===== src/rtl/geogenius_pkg.sv =====
// Shared constants, state encoding and helpers for the geogenius game input path.
package geogenius_pkg;

  localparam int unsigned N_BOTOES         = 8;
  localparam int unsigned DEBOUNCE_DEFAULT = 50000;

  typedef enum logic [1:0] {
    ESPERA = 2'd0,
    FILTRA = 2'd1,
    ACEITA = 2'd2,
    SOLTA  = 2'd3
  } estado_t;

  // True when exactly one bit of the play vector is set.
  function automatic logic eh_one_hot(input logic [N_BOTOES-1:0] v);
    return (v != '0) && ((v & (v - N_BOTOES'(1))) == '0);
  endfunction

endpackage


===== src/rtl/condicionador_botoes_sincronizador.sv =====
// N-bit two-flop synchroniser for asynchronous button levels.
module sincronizador
  import geogenius_pkg::*;
#(
  parameter int unsigned W = N_BOTOES
) (
  input  logic         i_clock,
  input  logic         i_reset,
  input  logic [W-1:0] i_d,
  output logic [W-1:0] o_q
);

  logic [W-1:0] r_meta;
  logic [W-1:0] r_q;

  always_ff @(posedge i_clock or negedge i_reset) begin
    if (!i_reset) begin
      r_meta <= '0;
      r_q    <= '0;
    end else begin
      r_meta <= i_d;
      r_q    <= r_meta;
    end
  end

  assign o_q = r_q;

endmodule


===== src/rtl/condicionador_botoes.sv =====
// Button conditioner: sync, debounce, press-then-release, chord rejection -> one-hot play + strobe.
// Optional chord reporting on o_multi_press when MULTI_PRESS_DETECT_EN is defined.
module condicionador_botoes
  import geogenius_pkg::*;
#(
  parameter int unsigned DEBOUNCE_CICLOS = DEBOUNCE_DEFAULT
) (
  input  logic                i_clock,
  input  logic                i_reset,
  input  logic                i_habilita,
  input  logic [N_BOTOES-1:0] i_botoes,
  output logic [N_BOTOES-1:0] o_jogada,
  output logic                o_fez_jogada,
  output logic                o_multi_press,
  output logic [1:0]          o_db_estado
);

  localparam int unsigned          CNT_W   = $clog2(DEBOUNCE_CICLOS);
  localparam logic [CNT_W-1:0]     CNT_MAX = CNT_W'(DEBOUNCE_CICLOS - 1);

  logic [N_BOTOES-1:0] w_s;
  estado_t             r_estado;
  logic [CNT_W-1:0]    r_cnt;
  logic [N_BOTOES-1:0] r_cand;
  logic [N_BOTOES-1:0] r_jogada;
  logic                r_fez_jogada;
`ifdef MULTI_PRESS_DETECT_EN
  logic                r_multi_press;
`endif

  sincronizador #(.W(N_BOTOES)) u_sinc (
    .i_clock (i_clock),
    .i_reset (i_reset),
    .i_d     (i_botoes),
    .o_q     (w_s)
  );

  // Debounce FSM; the counter only leaves a state at terminal count, so it never wraps.
  always_ff @(posedge i_clock or negedge i_reset) begin
    if (!i_reset) begin
      r_estado     <= SOLTA;
      r_cnt        <= '0;
      r_cand       <= '0;
      r_jogada     <= '0;
      r_fez_jogada <= 1'b0;
`ifdef MULTI_PRESS_DETECT_EN
      r_multi_press <= 1'b0;
`endif
    end else begin
      r_fez_jogada <= 1'b0;
`ifdef MULTI_PRESS_DETECT_EN
      r_multi_press <= 1'b0;
`endif
      case (r_estado)
        ESPERA: begin
          r_cnt <= '0;
          if (i_habilita && (w_s != '0)) begin
            r_cand   <= w_s;
            r_estado <= FILTRA;
          end
        end
        FILTRA: begin
          if (!i_habilita) begin
            r_cnt    <= '0;
            r_estado <= SOLTA;
          end else if (w_s == '0) begin
            r_cnt    <= '0;
            r_estado <= ESPERA;
          end else if (w_s != r_cand) begin
            r_cand <= w_s;
            r_cnt  <= '0;
          end else if (r_cnt == CNT_MAX) begin
            r_cnt    <= '0;
            r_estado <= ACEITA;
          end else begin
            r_cnt <= r_cnt + CNT_W'(1);
          end
        end
        ACEITA: begin
          if (eh_one_hot(r_cand)) begin
            r_jogada     <= r_cand;
            r_fez_jogada <= 1'b1;
          end
`ifdef MULTI_PRESS_DETECT_EN
          else begin
            r_multi_press <= 1'b1;
          end
`endif
          r_cnt    <= '0;
          r_estado <= SOLTA;
        end
        SOLTA: begin
          // Any activity restarts the release window; the play is re-armed only after a clean release.
          if (w_s != '0) begin
            r_cnt <= '0;
          end else if (r_cnt == CNT_MAX) begin
            r_cnt    <= '0;
            r_estado <= ESPERA;
          end else begin
            r_cnt <= r_cnt + CNT_W'(1);
          end
        end
        default: begin
          r_cnt    <= '0;
          r_estado <= SOLTA;
        end
      endcase
    end
  end

  assign o_jogada     = r_jogada;
  assign o_fez_jogada = r_fez_jogada;
  assign o_db_estado  = 2'(r_estado);
`ifdef MULTI_PRESS_DETECT_EN
  assign o_multi_press = r_multi_press;
`else
  assign o_multi_press = 1'b0;
`endif

endmodule

===== config.mk =====
export PLATFORM = asap7
export DESIGN_NAME = condicionador_botoes
export DESIGN_NICKNAME = d
export VERILOG_FILES = /design/src/rtl/geogenius_pkg.sv /design/src/rtl/condicionador_botoes_sincronizador.sv /design/src/rtl/condicionador_botoes.sv
export SDC_FILE = /design/constraint.sdc
export NUM_CORES = 1
export LEC_CHECK = 0
export BUFFER_PORTS_ARGS = -buffer_cell BUFx2_ASAP7_75t_R
export CAP_MARGIN = 20
export CORE_ASPECT_RATIO = 0.75
export CORE_UTILIZATION = 45
export CORNER = TC
export CTS_CLUSTER_DIAMETER = 50
export CTS_CLUSTER_SIZE = 30
export DETAILED_ROUTE_END_ITERATION = 16
export PLACE_DENSITY_LB_ADDON = 0.12
export SLEW_MARGIN = 20
export SYNTH_ARGS = -nofsm -noshare
export SYNTH_HDL_FRONTEND = slang
export SYNTH_SLANG_ARGS = --single-unit

===== constraint.sdc =====
# times in ps, capacitances in fF
create_clock -name i_clock -period 330 [get_ports i_clock]
set_clock_uncertainty 5 [all_clocks]
set_input_delay 82.5 -clock i_clock [delete_from_list [all_inputs] [get_ports i_clock]]
set_output_delay 82.5 -clock i_clock [all_outputs]
set_load 5 [all_outputs]

==> load_flow_metrics.sql, run 1 <==
INSERT INTO impl_metrics (metric_group, metric, value, unit) VALUES
('cts', 'cts.reportedPaths.clkPinSlew', '50', 'ps'),
('cells_and_area', 'number_of_antenna_cells_inserted', '0', ''),
('floorplan', 'die_x', '12.4', 'um'),
('setup_path', 'path_class', 'reg2reg', ''),
('floorplan', 'num_rows', '28', ''),
('synth', 'yosys.cell_count.top_type', 'DFFASRHQNx1_ASAP7_75t_R', ''),
('drt', 'wl_per_cell', '1.50', 'um'),
('drt', 'detail_route.drc_violations', '0', ''),
('pwr', 'leakage', '0.0306', 'uW'),
('synth', 'synth_xor_area_frac', '0.0624', ''),
('cts', 'root_buffer', 'BUFx2_ASAP7_75t_R', ''),
('run', 'cap_viol_max_count', '0', ''),
('cts', 'ctsLongestPathBuffers', '2', ''),
('floorplan', 'die_ar', '121', 'um^2'),
('cts', 'cts-htree-levels', '2', ''),
('timing', 'timing.fmax', '3120', 'MHz'),
('pwr', 'power.density_cell_area', '8170', 'nW/um^2'),
('drt', 'avgViaCountPerCell', '6.29', ''),
('drt', 'num_vias', '2366', ''),
('placement', 'dp_hpwl', '441', 'um'),
('cells_and_area', 'area_delta_synth_final', '19.0', '%'),
('synth', 'synthesis.yosys.warnings', '1', ''),
('setup_path', 'cp_slowest_stage_delay', '91', 'ps'),
('cells_and_area', 'final_area', '43.4', 'um^2'),
('synth', 'synth_simple_gate_area_share', '0.203', ''),
('setup_path', 'critical_path.top_delay_family', 'simple AND/OR/NAND/NOR gates', ''),
('cts', 'cts_tree', 'built', ''),
('pwr', 'ir_drop', '2.88', 'mV'),
('cells_and_area', 'fin_cells', '376', ''),
('drt', 'ant_nets', '0', ''),
('synth', 'netlist.area_leader.share', '0.530', ''),
('synth', 'synth_comb_area_leader', 'simple AND/OR/NAND/NOR gates', ''),
('placement', 'dpl-instance-area', '42.3', 'um^2'),
('placement', 'port-buffer-count', '21', ''),
('floorplan', 'chipHeight', '9.79', 'um'),
('min_path', 'worst_hold_path_type', 'in2reg', ''),
('synth', 'ys_seq_elements', '51', ''),
('cts', 'worst_skew_pair.late_latency', '59', 'ps'),
('setup_path', 'cp.buffers_inverters', '0', ''),
('synth', 'async_reset_ff_frac', '1.00', ''),
('timing', 'min_period_over_period', '0.972', ''),
('floorplan', 'initial_cell_density_of_the_core', '0.467', ''),
('run_status', 'result_of_the_run', 'completed', ''),
('cts', 'cts-resized-gates', '0', ''),
('cts', 'cts_made_buffers', '5', ''),
('drt', 'drt_iter0_drc', '88', ''),
('synth', 'yosys.cell_types.count', '29', ''),
('timing', 'totalNegativeSetupSlack', '0', 'ps'),
('synth', 'synth_area_leaders', 'DFFASRHQNx1_ASAP7_75t_R 53%, XNOR2x2_ASAP7_75t_R 5.3%, INVx1_ASAP7_75t_R 4.2%', ''),
('setup_path', 'crit_slowest_cell', 'DFFASRHQNx1_ASAP7_75t_R', ''),
('timing', 'finalCriticalPeriod', '321', 'ps'),
('setup_path', 'crit_path_cell_chain', 'XNOR2x2 > AND4x1 > AND5x1 > OA211x2 > AND3x1', ''),
('global_route', 'grt_first_pass_wirelength', '966', 'um'),
('drt', 'wire_length_the_detailed_router_placed_on_m2', '232', 'um'),
('synth', 'syn_inst', '231', ''),
('drt', 'routed-wl-m3', '268', 'um'),
('timing', 'finalHoldViolations', '0', ''),
('synth', 'synth_top_cells_by_count', '51 x DFFASRHQNx1_ASAP7_75t_R, 35 x INVx1_ASAP7_75t_R, 15 x NAND2x1_ASAP7_75t_R, 13 x AND3x1_ASAP7_75t_R, 13 x OA211x2_ASAP7_75t_R', ''),
('synth', 'synth_seq_area_share', '0.530', ''),
('setup_path', 'cp_endpoint_kind', 'register', ''),
('synth', 'cell_taking_the_most_area_after_synthesis', 'DFFASRHQNx1_ASAP7_75t_R', ''),
('placement', 'dp_cells', '363', ''),
('synth', 'synth-main-ff-cell', 'DFFASRHQNx1_ASAP7_75t_R', ''),
('setup_path', 'worst-endpoint-arrival', '358', 'ps'),
('global_route', 'global_route.overflow_total', '0', ''),
('global_route', 'globalRouteTotalUtil', '0.0610', ''),
('setup_path', 'required', '368', 'ps'),
('global_route', 'grt_pass1_vias', '2100', ''),
('drt', 'wl_m4', '54', 'um'),
('cts', 'tritoncts_num_sinks', '51', ''),
('timing', 'tightestPinTransition', '128', 'ps');
## power by group
part	leakage (uW)	total (uW)	switching, uW	internal [uW]
clock network	0.000699	83.7	62.7	21.0
logic	0.0216	98.6	45.9	52.7
registers	0.00834	172	20.7	151
## what timing repair did
| action | CTS | global route |
|---|---|---|
| setup buffers | 0 | 5 |
| hold buffers | 0 | 0 |
| setup endpoints to repair | 0 | 9 |
## through the flow
step	worst slack (ps)	hold slack, ps	utilization	total power [uW]
after floorplan	30.3	41.6	-	244
after global placement	21.3	41.6	0.542	263
after detailed placement	16.2	41.9	0.542	264
after CTS	7.50	6.90	0.550	345
after global routing	0.385	0.677	0.556	369
final	9.23	7.86	0.556	354
## layout by cell type, fill, tap and decap left out, types with 6 or more instances in the layout
cell	count
AOI22x1_ASAP7_75t_R	8
AND2x2_ASAP7_75t_R	9
BUFx2_ASAP7_75t_R	26
AOI21x1_ASAP7_75t_R	8
XNOR2x2_ASAP7_75t_R	12
OR4x1_ASAP7_75t_R	9
NAND2x1_ASAP7_75t_R	15
DFFASRHQNx1_ASAP7_75t_R	51
INVx1_ASAP7_75t_R	35
OR3x1_ASAP7_75t_R	7
AND4x1_ASAP7_75t_R	10
BUFx3_ASAP7_75t_R	17
NOR2x1_ASAP7_75t_R	8
TIEHIx1_ASAP7_75t_R	51
AND3x1_ASAP7_75t_R	13
OA211x2_ASAP7_75t_R	13
OAI21x1_ASAP7_75t_R	6
## cells by family (layout without fill, tap and decap cells)
group / Yosys count / after routing
compound gates: 42 / 42
xor+xnor: 14 / 14
buf+inv: 43 / 82
flops: 51 / 51
other cells: 2 / 52
simple gates: 79 / 79
## worst paths after layout
kind                                                 start                          to  slack (ps)  depth (start not counted)
worst max-delay path                 r_cand[1]$_DFFE_PN0P_         r_cnt[13]$_DFF_PN0_           9                          5
worst min-delay path                           i_botoes[0]  u_sinc.r_meta[0]$_DFF_PN0_           8                          1
worst max register to register       r_cand[1]$_DFFE_PN0P_         r_cnt[13]$_DFF_PN0_           9                          5
worst min register to register  u_sinc.r_meta[1]$_DFF_PN0_     u_sinc.o_q[1]$_DFF_PN0_          35                          1
max in group asynchronous                          i_reset     o_jogada[2]$_DFFE_PN0P_         210                          2
min in group asynchronous                          i_reset     u_sinc.o_q[5]$_DFF_PN0_          28                          1
## sequential cells by signal (all words and copies together), names as in the netlist
name / count
u_sinc.o_q: 8
u_sinc.r_meta: 8
r_cnt: 16
o_db_estado: 2
o_fez_jogada: 1
r_cand: 8
o_jogada: 8
## layer usage
| metal | GRT usage | vias to the layer above |
|---|---|---|
| M2 | 0.150 | 1342 |
| M3 | 0.112 | 103 |
| M6 | 0 | 0 |
| M1 | - | 905 |
| M7 | 0 | - |
| M5 | 0.0136 | 0 |
| M4 | 0.0257 | 16 |
## cell type report
cell class	count	area (um^2)
Inverter	35	1.53
Tie cell	52	2.27
Tap cell	56	1.63
Fill cell	416	34.6
Multi-Input combinational cell	135	14.8
Clock inverter	3	0.292
Sequential cell	51	19.3
Timing Repair Buffer	39	3.16
Clock buffer	5	0.365
Power figures use the tool's default switching activity.
==> run 2, diff against run 1 <==
Settings changed: ABC_AREA from default to 1.
==> run 2 against run 1 <==
Critical path depth grew 2. Critical path type unchanged. Combinational power rose to 2.8 times the previous value. Global-route usage is 0.33 points lower. Sequential power up 20%. Count of clock-buffer cells in the layout unchanged. Wire length increased by 11%. Synthesized area rose by 16%. Power increased by 65%. Clock power is 21% higher.
==> load_flow_metrics.sql, run 2 <==
INSERT INTO impl_metrics (metric_group, metric, value, unit) VALUES
('cts', 'cts_hold_buffers', '0', ''),
('cts', 'cts-resized-gates', '0', ''),
('synth', 'netlist.area_leader.share', '0.456', ''),
('drt', 'num_vias', '2485', ''),
('drt', 'drt_iter0_drc', '50', ''),
('synth', 'average_footprint_of_a_synthesized_cell', '0.145', 'um^2'),
('placement', 'port-buffer-count', '21', ''),
('setup_path', 'largest_fanout_on_the_critical_path', '10', ''),
('drt', 'drt_first_pass_iters', '3', ''),
('timing', 'timing.fmax', '3290', 'MHz'),
('drt', 'finalWirelength', '624', 'um'),
('floorplan', 'num_rows', '30', ''),
('timing', 'finalCriticalPeriod', '304', 'ps'),
('global_route', 'grt_pass1_vias', '2158', ''),
('cells_and_area', 'area_delta_synth_final', '16.0', '%'),
('placement', 'dp_hpwl', '500', 'um'),
('cts', 'cts_tree', 'built', ''),
('min_path', 'worst_hold_path_type', 'in2reg', ''),
('setup_path', 'critical_path.startpoint_type', 'register', ''),
('floorplan', 'design.portCount', '23', ''),
('synth', 'synth_seq_area_share', '0.456', ''),
('drt', 'ant_nets', '0', ''),
('run_status', 'result_of_the_run', 'completed', ''),
('synth', 'syn_inst', '293', ''),
('synth', 'synthesis.yosys.warnings', '1', ''),
('synth', 'yosys.cell_count.top_type', 'DFFASRHQNx1_ASAP7_75t_R', ''),
('drt', 'avgViaCountPerCell', '5.69', ''),
('synth', 'mappedNetlistArea', '42.4', 'um^2'),
('timing', 'finalHoldViolations', '0', ''),
('cells_and_area', 'fillerInstances', '524', ''),
('placement', 'final_weighted_congestion_in_routability_driven_placement', '0.535', ''),
('global_route', 'grt_start_max_net_pins', '33', ''),
('cts', 'cts-htree-levels', '2', ''),
('cells_and_area', 'max_flop_register', 'r_cnt', ''),
('placement', 'dpl-instance-area', '48.2', 'um^2'),
('cells_and_area', 'largest_register_ff_count', '16', ''),
('setup_path', 'path_class', 'reg2reg', ''),
('cells_and_area', 'most-common-layout-cells', '51 x DFFASRHQNx1_ASAP7_75t_R, 51 x TIEHIx1_ASAP7_75t_R, 44 x INVx1_ASAP7_75t_R, 38 x NAND2x1_ASAP7_75t_R, 36 x NOR2x1_ASAP7_75t_R', ''),
('pwr', 'post-layout-total-power', '584', 'uW'),
('setup_path', 'rr_startpoint', 'u_sinc.o_q[1]$_DFF_PN0_', ''),
('cts', 'tritoncts_num_sinks', '51', ''),
('min_path', 'worst_hold_path_startpoint', 'i_botoes[0]', ''),
('cells_and_area', 'drive_above_1_share', '0.236', ''),
('setup_path', 'worst-endpoint-arrival', '342', 'ps'),
('synth', 'ys_seq_elements', '51', ''),
('cells_and_area', 'num-nets-final', '387', ''),
('synth', 'async_reset_ff_frac', '1.00', ''),
('cts', 'post-cts-setup-buffer-count', '0', ''),
('cts', 'root_buffer', 'BUFx4_ASAP7_75t_R', ''),
('pwr', 'ir_drop', '5.70', 'mV'),
('setup_path', 'worstRegToRegCells', '7', ''),
('global_route', 'global_route.overflow_total', '0', ''),
('cells_and_area', 'fin_util', '0.543', ''),
('cts', 'worst_skew_pair.late_latency', '61', 'ps'),
('synth', 'cell_taking_the_most_area_after_synthesis', 'DFFASRHQNx1_ASAP7_75t_R', ''),
('timing', 'totalNegativeSetupSlack', '0', 'ps'),
('floorplan', 'core_region_area', '90.5', 'um^2'),
('global_route', 'grt_first_pass_wirelength', '1020', 'um'),
('setup_path', 'r2r_end', 'r_cnt[10]$_DFF_PN0_', ''),
('timing', 'grt_setup_unrepaired', 'no', ''),
('floorplan', 'die_x', '13.2', 'um'),
('cells_and_area', 'final_area', '49.2', 'um^2'),
('min_path', 'worst_hold_path_depth', '1', ''),
('timing', 'timing.hold.ws', '11.2', 'ps'),
('synth', 'synth_top_cells_by_count', '51 x DFFASRHQNx1_ASAP7_75t_R, 44 x INVx1_ASAP7_75t_R, 38 x NAND2x1_ASAP7_75t_R, 36 x NOR2x1_ASAP7_75t_R, 35 x OAI21x1_ASAP7_75t_R', ''),
('synth', 'synth_area_leaders', 'DFFASRHQNx1_ASAP7_75t_R 46%, OAI21x1_ASAP7_75t_R 9.6%, NAND2x1_ASAP7_75t_R 7.8%', ''),
('run', 'cap_viol_max_count', '0', ''),
('timing', 'setup-violations-final', '0', ''),
('timing', 'min_period_over_period', '0.920', ''),
('setup_path', 'reg2reg_slack', '26', 'ps'),
('floorplan', 'initial_cell_density_of_the_core', '0.468', ''),
('synth', 'yosys.cell_types.count', '29', ''),
('cts', 'cts.reportedPaths.clkPinSlew', '34', 'ps'),
('pwr', 'power.density_cell_area', '11900', 'nW/um^2'),
('drt', 'wl_per_cell', '1.43', 'um'),
('timing', 'tightestPinTransition', '149', 'ps'),
('cts', 'ctsLongestPathBuffers', '2', ''),
('pwr', 'leakage', '0.0317', 'uW'),
('timing', 'slew-limit-headroom', '0.535', ''),
('cts', 'cts_made_buffers', '5', ''),
('timing', 'slew_violations', '0', ''),
('synth', 'synth-main-ff-cell', 'DFFASRHQNx1_ASAP7_75t_R', ''),
('cells_and_area', 'number_of_antenna_cells_inserted', '0', ''),
('setup_path', 'required', '368', 'ps'),
('global_route', 'globalRouteTotalUtil', '0.0577', ''),
('min_path', 'worst_min_delay_path_endpoint', 'u_sinc.r_meta[0]$_DFF_PN0_', ''),
('floorplan', 'die_ar', '137', 'um^2'),
('setup_path', 'cp_endpoint_kind', 'register', ''),
('drt', 'detail_route.drc_violations', '0', ''),
('floorplan', 'chipHeight', '10.4', 'um');
run 2: worst max-delay path, stage by stage (launching register included):
cell	delay, ps
DFFASRHQNx1_ASAP7_75t_R	81
NAND2x1_ASAP7_75t_R	25
NOR2x1_ASAP7_75t_R	25
AOI21x1_ASAP7_75t_R	35
NAND2x1_ASAP7_75t_R	26
OAI21x1_ASAP7_75t_R	23
BUFx3_ASAP7_75t_R	31
AND4x1_ASAP7_75t_R	32
run 2: worst max path at each step:
stage,start,depth (start not counted),to
floorplan,r_cand[6]$_DFFE_PN0P_,8,r_cand[7]$_DFFE_PN0P_
global placement,u_sinc.o_q[1]$_DFF_PN0_,7,r_cnt[8]$_DFF_PN0_
detailed placement,u_sinc.o_q[1]$_DFF_PN0_,7,r_cnt[10]$_DFF_PN0_
CTS,u_sinc.o_q[1]$_DFF_PN0_,7,r_cnt[14]$_DFF_PN0_
global route,u_sinc.o_q[1]$_DFF_PN0_,7,r_cnt[8]$_DFF_PN0_
finish,u_sinc.o_q[1]$_DFF_PN0_,7,r_cnt[10]$_DFF_PN0_
run 2: final cells by class:
type / count / area (um^2) / area share
Multi-Input combinational cell: 182 / 19.7 / 0.401
Clock inverter: 3 / 0.539 / 0.0110
Timing Repair Buffer: 35 / 2.81 / 0.0572
Sequential cell: 51 / 19.3 / 0.393
Tap cell: 60 / 1.75 / 0.0356
Inverter: 49 / 2.27 / 0.0462
Tie cell: 52 / 2.27 / 0.0462
Clock buffer: 5 / 0.510 / 0.0104
run 2: through the flow:
step | std cells | setup slack (ps)
after floorplan | 343 | 29.0
after global placement | 429 | 30.9
after detailed placement | 429 | 30.5
after CTS | 437 | 26.7
after global routing | 437 | 13.0
final | 437 | 26.3
run 2: routing by layer:
layer,GRT usage,wire [um],vias to the layer above
M7,0,0,-
M6,0,0,0
M5,0.0133,10,0
M4,0.0206,48,13
M3,0.0933,254,82
M2,0.159,311,1384
M1,-,-,1006
run 2: kinds of logic after synthesis:
group / synth area share
AO/OA/AOI/OAI: 0.135
XOR/XNOR: 0.0718
buffers and inverters: 0.0773
flip-flops: 0.456
other: 0.00206
AND/OR/NAND/NOR: 0.257
run 2: power by group:
group / leakage [uW] / internal (uW) / total (uW) / switching, uW
registers: 0.00820 / 170 / 206 / 36.2
logic: 0.0224 / 115 / 276 / 161
clock network: 0.00102 / 34.2 / 101 / 66.6
==> run 3, diff against run 2 <==
Settings changed: ABC_AREA 1 to default.
Clock period 330 ps to 250 ps, I/O delays scaled along.
==> run 3 against run 2 <==
The flow now finishes with violations (setup timing). Wire length grew 8.2%. Power shrank 9.1%. Cell area grew 2.7%. Count of clock-buffer cells in the layout grew 1. Sequential power grew 5%. Critical path type unchanged. Largest power group is now registers.
==> load_flow_metrics.sql, run 3 (synthesis results as in run 1) <==
INSERT INTO impl_metrics (metric_group, metric, value, unit) VALUES
('global_route', 'global_route.overflow_total', '0', ''),
('setup_path', 'path_class', 'reg2reg', ''),
('setup_path', 'crit_path_cell_chain', 'XNOR2x2 > AND4x1 > AND5x1 > OA211x2 > AND3x1', ''),
('floorplan', 'num_rows', '28', ''),
('drt', 'finalWirelength', '675', 'um'),
('min_path', 'worst_hold_path_depth', '2', ''),
('timing', 'finalCriticalPeriod', '288', 'ps'),
('drt', 'maxUsedRoutingLayer', 'M5', ''),
('cells_and_area', 'number_of_antenna_cells_inserted', '0', ''),
('timing', 'slew-limit-headroom', '0.710', ''),
('setup_path', 'largest_fanout_on_the_critical_path', '5', ''),
('drt', 'wl_m4', '54', 'um'),
('cells_and_area', 'fin_cells', '449', ''),
('global_route', 'grt_first_pass_wirelength', '1100', 'um'),
('floorplan', 'die_x', '12.4', 'um'),
('global_route', 'grt_start_max_net_pins', '21', ''),
('drt', 'drt_iter0_drc', '50', ''),
('setup_path', 'crit_slowest_cell', 'DFFASRHQNx1_ASAP7_75t_R', ''),
('placement', 'port-buffer-count', '21', ''),
('pwr', 'power.density_cell_area', '10500', 'nW/um^2'),
('floorplan', 'initial_cell_density_of_the_core', '0.467', ''),
('placement', 'dp_hpwl', '479', 'um'),
('drt', 'routed-wl-m3', '340', 'um'),
('placement', 'dp_cells', '402', ''),
('cells_and_area', 'max_flop_register', 'r_cnt', ''),
('setup_path', 'critical_path.startpoint_type', 'register', ''),
('drt', 'wire_length_the_detailed_router_placed_on_m2', '271', 'um'),
('cts', 'cts_tree', 'built', ''),
('run_status', 'violations', 'setup timing', ''),
('cts', 'worst_skew_pair.late_latency', '59', 'ps'),
('run_status', 'result_of_the_run', 'finished, violations left', ''),
('timing', 'timing.fmax', '3470', 'MHz'),
('global_route', 'grt_pass1_vias', '2370', ''),
('pwr', 'leakage', '0.0444', 'uW'),
('drt', 'num_vias', '2715', ''),
('cells_and_area', 'num-nets-final', '403', ''),
('timing', 'finalHoldViolations', '0', ''),
('pwr', 'post-layout-total-power', '530', 'uW'),
('global_route', 'globalRouteTotalUtil', '0.0693', ''),
('cts', 'root_buffer', 'BUFx2_ASAP7_75t_R', ''),
('cells_and_area', 'fillerInstances', '451', ''),
('floorplan', 'core_region_area', '78.0', 'um^2'),
('run', 'cap_viol_max_count', '0', ''),
('timing', 'grt_setup_unrepaired', 'yes', ''),
('drt', 'wl_per_cell', '1.50', 'um'),
('timing', 'tightestPinTransition', '92.9', 'ps'),
('cells_and_area', 'drive_above_1_share', '0.422', ''),
('drt', 'detail_route.drc_violations', '0', ''),
('cts', 'ctsLongestPathBuffers', '2', ''),
('cells_and_area', 'most-common-layout-cells', '76 x BUFx3_ASAP7_75t_R, 51 x DFFASRHQNx1_ASAP7_75t_R, 51 x TIEHIx1_ASAP7_75t_R, 33 x INVx1_ASAP7_75t_R, 33 x BUFx2_ASAP7_75t_R', ''),
('pwr', 'ir_drop', '4.24', 'mV'),
('timing', 'min_period_over_period', '1.15', ''),
('drt', 'ant_nets', '0', ''),
('placement', 'final_weighted_congestion_in_routability_driven_placement', '0.536', ''),
('floorplan', 'chipHeight', '9.79', 'um'),
('setup_path', 'worst-endpoint-arrival', '325', 'ps'),
('setup_path', 'cp_endpoint_kind', 'register', ''),
('timing', 'setup-violations-final', '35', ''),
('cells_and_area', 'fin_util', '0.648', ''),
('min_path', 'worst_hold_path_type', 'in2reg', ''),
('cells_and_area', 'final_area', '50.5', 'um^2'),
('cts', 'cts-htree-levels', '2', ''),
('setup_path', 'cp_slowest_stage_delay', '77', 'ps'),
('drt', 'drt_first_pass_iters', '3', ''),
('setup_path', 'required', '287', 'ps'),
('placement', 'dpl-instance-area', '45.7', 'um^2'),
('drt', 'avgViaCountPerCell', '6.05', ''),
('cts', 'cts_made_buffers', '5', ''),
('timing', 'slew_violations', '0', ''),
('setup_path', 'worstRegToRegCells', '5', ''),
('timing', 'final.setup.worst_slack', '-38.0', 'ps'),
('floorplan', 'design.portCount', '23', ''),
('cells_and_area', 'area_delta_synth_final', '38.7', '%'),
('floorplan', 'die_ar', '121', 'um^2'),
('cts', 'cts.reportedPaths.clkPinSlew', '49', 'ps'),
('cells_and_area', 'largest_register_ff_count', '16', ''),
('cts', 'tritoncts_num_sinks', '51', ''),
('cells_and_area', 'mostFrequentLayoutCell', 'BUFx3_ASAP7_75t_R', '');
-- run 3: changes by cell type in the layout (fill, tap and decap cells not counted), moves of 10 or more --
cell | before | now
NOR2x1_ASAP7_75t_R | 36 | 8
BUFx2_ASAP7_75t_R | 21 | 33
BUFx3_ASAP7_75t_R | 13 | 76
XOR2x2_ASAP7_75t_R | 10 | 0
OAI21x1_ASAP7_75t_R | 35 | 6
NAND2x1_ASAP7_75t_R | 38 | 14
INVx1_ASAP7_75t_R | 44 | 33
OA211x2_ASAP7_75t_R | 0 | 14
-- run 3: what timing repair did --
item / in CTS / in global routing
gates resized for setup: 12 / 4
endpoints found under the hold margin: 11 / 0
endpoints found under the setup margin: 37 / 41
setup buffers: 15 / 12
hold buffers: 9 / 0
pin swaps: 18 / 19
gates cloned: 2 / 2
-- run 3: worst paths after layout --
check	start	to	slack, ps
setup / recovery	u_sinc.o_q[2]$_DFF_PN0_	r_cnt[6]$_DFF_PN0_	-38
hold / removal	i_botoes[4]	u_sinc.r_meta[4]$_DFF_PN0_	5
setup reg to reg	u_sinc.o_q[2]$_DFF_PN0_	r_cnt[6]$_DFF_PN0_	-38
hold reg to reg	u_sinc.r_meta[7]$_DFF_PN0_	u_sinc.o_q[7]$_DFF_PN0_	39
max in group asynchronous	i_reset	r_cnt[5]$_DFF_PN0_	143
min in group asynchronous	i_reset	u_sinc.r_meta[6]$_DFF_PN0_	13
-- run 3: where the power goes --
| group | internal [uW] | switching [uW] | leakage, uW |
|---|---|---|---|
| Sequential | 200 | 17.0 | 0.00834 |
| Combinational | 106 | 86.5 | 0.0352 |
| Clock | 41.7 | 79.4 | 0.000853 |
-- run 3: critical path, delay by kind of cell (launching register included) --
family          cells  cell delay (ps)
xor+xnor            1               35
simple gates        3              112
flops               1               77
compound gates      1               41
-- run 3: metal layers --
metal	up-vias	global-route usage
M5	0	0.0143
M7	-	0
M2	1537	0.167
M4	10	0.0237
M3	111	0.135
M1	1057	-
M6	0	0
-- run 3: cell type report --
cell class	instances	area [um^2]	share of cell area
Sequential cell	51	19.3	0.382
Tap cell	56	1.63	0.0323
Timing Repair Buffer	109	9.42	0.186
Tie cell	52	2.27	0.0450
Inverter	35	1.56	0.0309
Clock buffer	6	0.569	0.0112
Multi-Input combinational cell	138	15.6	0.308
Clock inverter	2	0.175	0.00346
-- run 3: through the flow --
stage / setup TNS (ps) / hold slack (ps) / setup slack (ps)
detailed placement: -1027 / 41.9 / -39.8
floorplan: -899 / 30.8 / -45.7
global placement: -1013 / 41.7 / -39.5
CTS: -1019 / 4.43 / -37.2
global route: -1246 / 1.95 / -42.4
finish: -1038 / 5.47 / -38.0
